`src/rtl/fetch_unit.sv`:
```
// fetch_unit: instruction fetch stage with PC, fetch FIFO, redirect flush and range fault.
module fetch_unit #(
   parameter logic [31:0] RESET_PC  = 32'h0000_0000,
   parameter int          DEPTH     = 2,
   parameter int          MEM_WORDS = 32
) (
   input  logic        clk,
   input  logic        rst,
   output logic [31:0] imem_addr,
   input  logic [31:0] imem_data,
   input  logic        fetch_en,
   input  logic        redirect_valid,
   input  logic [31:0] redirect_pc,
   output logic        out_valid,
   input  logic        out_ready,
   output logic [31:0] out_pc,
   output logic [31:0] out_instr,
   output logic        fault,
   output logic        misaligned
);
   localparam int          AW     = $clog2(DEPTH);
   localparam logic [AW:0] FULL   = (AW+1)'(DEPTH);
   localparam logic [31:0] PC_END = 32'(MEM_WORDS * 4);

   logic [31:0]   pc_q, pc_d;
   logic [31:0]   pc_mem    [DEPTH];
   logic [31:0]   instr_mem [DEPTH];
   logic [AW-1:0] wr_q, wr_d, rd_q, rd_d;
   logic [AW:0]   cnt_q, cnt_d;
   logic [31:0]   hold_pc_q, hold_instr_q;
   logic          mis_q;
   logic          push, pop;

   assign imem_addr  = pc_q;
   assign fault      = pc_q >= PC_END;
   assign out_valid  = cnt_q != '0;
   assign pop        = out_valid & out_ready;
   assign push       = fetch_en & ~redirect_valid & ~fault & ((cnt_q < FULL) | pop);
   assign misaligned = mis_q;
   // Empty FIFO shows whatever the head last presented.
   assign out_pc     = out_valid ? pc_mem[rd_q]    : hold_pc_q;
   assign out_instr  = out_valid ? instr_mem[rd_q] : hold_instr_q;

   always_comb begin
      pc_d  = redirect_valid ? {redirect_pc[31:2], 2'b00} : push ? pc_q + 32'd4 : pc_q;
      wr_d  = redirect_valid ? '0 : push ? wr_q + AW'(1) : wr_q;
      rd_d  = redirect_valid ? '0 : pop ? rd_q + AW'(1) : rd_q;
      cnt_d = redirect_valid ? '0 :
              (push & ~pop) ? cnt_q + (AW+1)'(1) :
              (pop & ~push) ? cnt_q - (AW+1)'(1) : cnt_q;
   end

   always_ff @(posedge clk or posedge rst) begin
      if (rst) begin
         pc_q         <= RESET_PC;
         wr_q         <= '0;
         rd_q         <= '0;
         cnt_q        <= '0;
         hold_pc_q    <= '0;
         hold_instr_q <= '0;
         mis_q        <= 1'b0;
      end else begin
         pc_q  <= pc_d;
         wr_q  <= wr_d;
         rd_q  <= rd_d;
         cnt_q <= cnt_d;
         mis_q <= redirect_valid & |redirect_pc[1:0];
         if (out_valid) begin
            hold_pc_q    <= pc_mem[rd_q];
            hold_instr_q <= instr_mem[rd_q];
         end
      end
   end

   always_ff @(posedge clk) begin
      if (push) begin
         pc_mem[wr_q]    <= pc_q;
         instr_mem[wr_q] <= imem_data;
      end
   end
endmodule

```
`config.mk`:
```
export PLATFORM = ihp-sg13g2
export DESIGN_NAME = fetch_unit
export DESIGN_NICKNAME = d
export VERILOG_FILES = /design/src/rtl/fetch_unit.sv
export SDC_FILE = /design/constraint.sdc
export NUM_CORES = 1
export LEC_CHECK = 0
export BUFFER_PORTS_ARGS = -buffer_cell sg13g2_buf_2
export CORE_ASPECT_RATIO = 0.6
export CORE_MARGIN = 30
export CORE_UTILIZATION = 50
export DETAILED_ROUTE_END_ITERATION = 10
export PLACE_DENSITY_LB_ADDON = 0.05
export REMOVE_ABC_BUFFERS = 1
export SYNTH_ARGS = -nofsm -noshare
export SYNTH_HDL_FRONTEND = slang
export SYNTH_SLANG_ARGS = --single-unit
```
`constraint.sdc`:
```
create_clock -name clk -period 2.14 [get_ports clk]
set_clock_uncertainty 0.1 [all_clocks]
set_input_delay 0.107 -clock clk [delete_from_list [all_inputs] [get_ports clk]]
set_output_delay 0.107 -clock clk [all_outputs]
set_load 0.02 [all_outputs]
```
==> out/summary.txt, run 1 <==
status: completed
Seq/Total Area, Yosys: 0.653
layout overhead on the synthesized area: 29.6%
Final setup viols: 0
Crit path arrival time: 2000 ps
commonest non-fill, non-tap cell in the layout: dfrbpq_1
TritonCTS Sinks: 223
Static Leak: 863 nW
Starting Density: 0.508
power share of the combinational group: 0.041
Slew headroom: 0.900
Area contributors post-synth: dfrbpq_1, mux2_1, nor2b_1, o21ai_1, a21oi_1
clock tree buffer depth: 3
clock latency on the worst-skew pair: 290 ps
post-CTS setup buffer count: 0
pwr dens: 430 nW/um^2
setup slack, reg-to-reg: 210 ps
die area: 59,800 um^2
Chip Height: 202 um
Reg-to-Reg Start: imem_addr[10]$_DFFE_PP0P_
sequential cell fraction of total power: 0.618
first-pass GRT wire length: 47.9 mm
chip width: 296 um
Synth Register Bits: 223
clock network power share: 0.342
Cells after Synth: 747
crit path capture type: flip-flop
drc violations: 0
routed length per instance: 26.4 um
hpwl dp: 24.0 mm
type of the worst min-delay path: input pin to flip-flop
Num CTS Buffers: 33
global placement routability congestion: 0.509
post-CTS resize count: 0
VDD IR max: 6590 uV
cts hold-fix bufs: 66
Syn. warnings: 1
Total GRT Usage: 0.0666
share of cells above drive strength 1: 0.188
nets: 1,251
fin. max-slew vios: 0
dpl cells: 1,081
post-synth top area cell: dfrbpq_1
antenna viol nets, final: 0
initial drt markers: 203
WS Path Type: flip-flop to flip-flop
Post-Synthesis Cell Area: 16,700 um^2
most frequent cells in the layout: dfrbpq_1, buf_2, tiehi
Cell variety after synth: 30
final worst path period need: 1930 ps
vias: 6,147
Core Box Area: 33,000 um^2
setup TNS: 0 ps
final WL: 31.2 mm
CTS root buf: buf_8
max_cap viols: 0
DR vias/cell: 5.20
switching share of power: 0.145
Worst Hold Launch: out_ready
number of global-route vias before repair: 6,958
initial antenna violation count: 0
DR pass1 iterations: 4
largest net degree at the start of global routing: 9
f_max: 517 MHz
worst path required time: 2210 ps
Worst-path clk slew: 30 ps
FP Rows: 37
reg2reg path depth: 7
Layout Cells excl Fill: 1,181
FF-to-FF End: pc_mem[0][12]$_DFFE_PP_
Avg Cell Area, Syn: 22.4 um^2
post-synth top area share: 0.653
CP Launch Type: flip-flop
CTS tree: built
PortBufs: 165
FILL cells: 1,527
unrepaired setup endpoints after global routing: no
max-fanout violation count: 0
Hold Vio Cnt, Final: 0
GRT overflow: 0
internal power: 0.00798 W
I/O Pins: 168
hold path cells: 4
sw power: 0.00135 W
n_taps: 0
CP max FO: 8
Hold EP: cnt_q[1]$_DFFE_PP0P_
n_diodes: 0
period utilization: 0.904
H-tree depth: 2
worst slew pin tran: 251 ps
## registers in the layout (all words and copies together), names as in the netlist
| signal | cells |
|---|---|
| cnt_q | 2 |
| hold_instr_q | 32 |
| hold_pc_q | 32 |
| imem_addr | 30 |
| instr_mem | 64 |
| misaligned | 1 |
| pc_mem | 60 |
| rd_q | 1 |
| wr_q | 1 |
## synth_stat cells, drive strengths merged
| cell type | count |
|---|---|
| a22oi | 3 |
| nand3 | 4 |
| or4 | 1 |
| tiehi | 1 |
| nor2b | 114 |
| nand2b | 3 |
| a21oi | 65 |
| a221oi | 1 |
| nand4 | 3 |
| inv | 8 |
| or3 | 3 |
| buf | 52 |
| nor2 | 9 |
| nor4 | 7 |
| nand3b | 2 |
| mux2 | 99 |
| nand2 | 69 |
| or2 | 1 |
| dfrbpq | 223 |
| o21ai | 69 |
| and2 | 5 |
| xnor2 | 4 |
| tielo | 1 |
## how the worst max path moves through the flow
stage          cells after the start                   endpoint                      start
3_3_place_gp                       7    pc_mem[0][20]$_DFFE_PP_  imem_addr[10]$_DFFE_PP0P_
5_1_grt                            7    pc_mem[0][23]$_DFFE_PP_  imem_addr[10]$_DFFE_PP0P_
6_report                           7    pc_mem[0][12]$_DFFE_PP_  imem_addr[10]$_DFFE_PP0P_
3_5_place_dp                       7    pc_mem[0][12]$_DFFE_PP_  imem_addr[10]$_DFFE_PP0P_
2_1_floorplan                      2  hold_instr_q[0]$_DFF_PP0_       cnt_q[1]$_DFFE_PP0P_
4_1_cts                            7    pc_mem[0][12]$_DFFE_PP_  imem_addr[10]$_DFFE_PP0P_
## area by class of cell
type	count	area, um^2	area share
clock buffers	33	1390	0.0640
clock inverters	1	5.44	0.000251
inverters	8	43.5	0.00201
multi-input cells	462	5090	0.235
flip-flops and latches	223	10900	0.503
tie cells	126	914	0.0421
repair buffers	328	3340	0.154
## cells by family (layout without fill, tap and decap cells)
family | count (synthesis) | after routing | share of synthesized area
mux | 99 | 99 | 0.108
xor+xnor | 4 | 4 | 0.00347
other cells | 2 | 126 | 0.000867
buf+inv | 60 | 370 | 0.0426
flops | 223 | 223 | 0.653
compound gates | 138 | 138 | 0.0754
simple gates | 221 | 221 | 0.117
## power by group through the flow
stage | sequential (W) | combinational, W | clock, W
after floorplan | 0.00585 | 0.000122 | 0
after detailed placement | 0.00581 | 0.000301 | 0
final | 0.00577 | 0.000378 | 0.00319
after CTS | 0.00577 | 0.000378 | 0.00324
after global placement | 0.00581 | 0.000301 | 0
after global routing | 0.00577 | 0.000413 | 0.00337
## critical path, cell delays in order, from the launching register on
cell      delay, ps
dfrbpq_1        190
nor4_2          220
nand4_1         270
or4_2           330
nor2_2          200
buf_1           240
buf_1           200
nor2b_1          60
## through the flow
step,setup slack [ps],util,power (W),hold WS (ps),area [um^2]
after global placement,238,0.583,0.00611,164,19200
after global routing,28.5,0.658,0.00956,13.5,21700
after detailed placement,157,0.583,0.00611,165,19200
final,206,0.658,0.00934,12.7,21700
after floorplan,-1510,-,0.00597,62.9,17000
after CTS,140,0.658,0.00938,1.29,21700
## per-layer routing
layer / vias up / global-route usage / routed length (um)
Metal3: 25 / 0.109 / 13500
Metal2: 2677 / 0.163 / 17500
Metal1: 3445 / - / -
Metal4: 0 / 0 / 174
Metal5: - / 0 / 0
No activity file was read; power rests on OpenSTA's default activity.
==> run 2: changes to the inputs <==
Settings changed: CORE_MARGIN 30 to 22, HOLD_SLACK_MARGIN from default to 0.06.
==> out/summary.txt, run 2 (synthesized netlist as in run 1, its figures left out) <==
status: completed (unchanged)
H-tree depth: 2 (unchanged)
layout overhead on the synthesized area: 30.5% (was 29.6%)
commonest non-fill, non-tap cell in the layout: dfrbpq_1 (unchanged)
routed length per instance: 25.6 um (was 26.4 um)
CP max FO: 4 (was 8)
VDD IR max: 4770 uV (was 6590 uV)
nets: 1,260 (was 1,251)
worst slack at placement: 250 ps (was 157 ps)
Slew headroom: 0.873 (was 0.900)
Placed Area: 19,300 um^2 (was 19,200 um^2)
post-route cell area: 21,900 um^2 (was 21,700 um^2)
initial drt markers: 199 (was 203)
worst slew pin tran: 317 ps (was 251 ps)
Static Leak: 847 nW (was 863 nW)
setup slack, reg-to-reg: 210 ps (about the same)
final worst path period need: 1930 ps (about the same)
type of the worst min-delay path: input pin to asynchronous set/reset pin (was input pin to flip-flop)
setup TNS: 0 ps (unchanged)
CP Launch Type: flip-flop (unchanged)
max-fanout violation count: 0 (unchanged)
wire length on Metal2: 16.5 mm (was 17.5 mm)
max_cap viols: 0 (unchanged)
Num CTS Buffers: 33 (unchanged)
Total GRT Usage: 0.0769 (was 0.0666)
DR pass1 iterations: 4 (unchanged)
Worst path most repeated cell: dlygate4sd3_1 (was buf_1)
number of global-route vias before repair: 6,932 (was 6,958)
Starting Density: 0.508 (unchanged)
FP Rows: 37 (unchanged)
register area: 10,900 um^2 (unchanged)
Crit path arrival time: 2010 ps (was 2000 ps)
dpl cells: 1,083 (was 1,081)
global placement routability congestion: 0.495 (was 0.509)
reg2reg path depth: 7 (unchanged)
Metal4 wire len: 241 um (was 174 um)
share of cells above drive strength 1: 0.192 (was 0.188)
most frequent cells in the layout: dfrbpq_1, buf_2, tiehi (unchanged)
CTS root buf: buf_8 (unchanged)
Reg-to-Reg Start: imem_addr[27]$_DFFE_PP0P_ (was imem_addr[10]$_DFFE_PP0P_)
Chip Height: 186 um (was 202 um)
Core Box Area: 33,000 um^2 (unchanged)
FILL cells: 1,567 (was 1,527)
Top Layer Used: Metal4 (unchanged)
DR vias/cell: 5.20 (about the same)
GRT overflow: 0 (unchanged)
vias: 6,185 (was 6,147)
crit path capture type: flip-flop (unchanged)
area of the multi-input gates: 5090 um^2 (unchanged)
PortBufs: 165 (unchanged)
Hold Vio Cnt, Final: 0 (unchanged)
CTS tree: built (unchanged)
clock tree buffer depth: 3 (unchanged)
largest net degree at the start of global routing: 9 (unchanged)
biggest regs: instr_mem x64, pc_mem x60 (unchanged)
critical-path cell list: nor4_1 > nand2_1 > or3_2 > a21oi_1 > dlygate4sd3_1 > nand2b_1 > dlygate4sd3_1 (was nor4_2 > nand4_1 > or4_2 > nor2_2 > buf_1 > buf_1 > nor2b_1)
unrepaired setup endpoints after global routing: no (unchanged)
I/O Pins: 168 (unchanged)
slowest CP cell: dlygate4sd3_1 (was or4_2)
Final setup viols: 0 (unchanged)
pwr dens: 428 nW/um^2 (was 430 nW/um^2)
WS Path Type: flip-flop to flip-flop (unchanged)
total power: 0.00935 W (was 0.00934 W)
hpwl dp: 23.0 mm (was 24.0 mm)
die area: 52,000 um^2 (was 59,800 um^2)
final WL: 30.5 mm (was 31.2 mm)
n_diodes: 0 (unchanged)
period utilization: 0.904 (about the same)
FF-to-FF End: cnt_q[1]$_DFFE_PP0P_ (was pc_mem[0][12]$_DFFE_PP_)
Largest Register: instr_mem (unchanged)
fin. max-slew vios: 0 (unchanged)
Routed Metal3 length: 13.7 mm (was 13.5 mm)
f_max: 517 MHz (about the same)
antenna viol nets, final: 0 (unchanged)
clock latency on the worst-skew pair: 290 ps (about the same)
TritonCTS Sinks: 223 (unchanged)
critical path's largest stage delay: 380 ps (was 330 ps)
worst path required time: 2220 ps (was 2210 ps)
Worst-path clk slew: 30 ps (about the same)
final setup margin: 205 ps (was 206 ps)
number of flip-flops in the largest register: 64 (unchanged)
first-pass GRT wire length: 47.1 mm (was 47.9 mm)
Layout Cells excl Fill: 1,190 (was 1,181)
drc violations: 0 (unchanged)
n_taps: 0 (unchanged)
initial antenna violation count: 0 (unchanged)
chip width: 280 um (was 296 um)
-- run 2: cell count changes in the layout (fill, tap and decap cells not counted), sizes merged --
cell and change:
buf +3, dlygate4sd3 +6
-- run 2: final cells by class --
class	count	share of cell area
repair buffers	337	0.160
clock inverters	1	0.000249
clock buffers	33	0.0635
tie cells	126	0.0418
flip-flops and latches	223	0.500
inverters	8	0.00199
multi-input cells	462	0.233
-- run 2: worst max path at each step --
stage,startpoint,endpoint,slack (ps)
global placement,imem_addr[10]$_DFFE_PP0P_,instr_mem[0][31]$_DFFE_PP_,350
CTS,imem_addr[10]$_DFFE_PP0P_,cnt_q[1]$_DFFE_PP0P_,100
global route,imem_addr[24]$_DFFE_PP0P_,cnt_q[1]$_DFFE_PP0P_,40
floorplan,cnt_q[1]$_DFFE_PP0P_,hold_instr_q[0]$_DFF_PP0_,-1510
finish,imem_addr[27]$_DFFE_PP0P_,cnt_q[1]$_DFFE_PP0P_,210
detailed placement,imem_addr[10]$_DFFE_PP0P_,instr_mem[0][5]$_DFFE_PP_,250
-- run 2: where the power goes --
part	internal, W	switching [W]	total, W
clock network	0.00206	0.00113	0.00319
logic	0.000203	0.000185	0.000389
registers	0.00573	0.0000396	0.00577
-- run 2: per-stage QoR --
stage               utilization  hold WS [ps]
global placement          0.585           164
floorplan                     -          62.9
detailed placement        0.585           165
CTS                       0.663           110
global route              0.663           137
finish                    0.663           133
-- run 2: what timing repair did --
action / 4_1_cts / 5_1_grt
hold buffers: 72 / 0
setup buffers: 0 / 1
gates resized for setup: 0 / 0
hold endpoints to repair: 98 / 0
setup endpoints to repair: 0 / 1
-- run 2: layer usage --
layer / vias to the layer above / global-route usage
Metal4: 0 / 0
Metal5: - / 0
Metal1: 3464 / -
Metal2: 2691 / 0.187
Metal3: 30 / 0.127
-- run 2: critical path, delay by kind of cell, from the launching register on --
family | cells | cell delay, ps
DFF | 1 | 200
AOI/OAI and AO/OA | 1 | 70
buffers and inverters | 2 | 740
and+or+nand+nor | 4 | 710
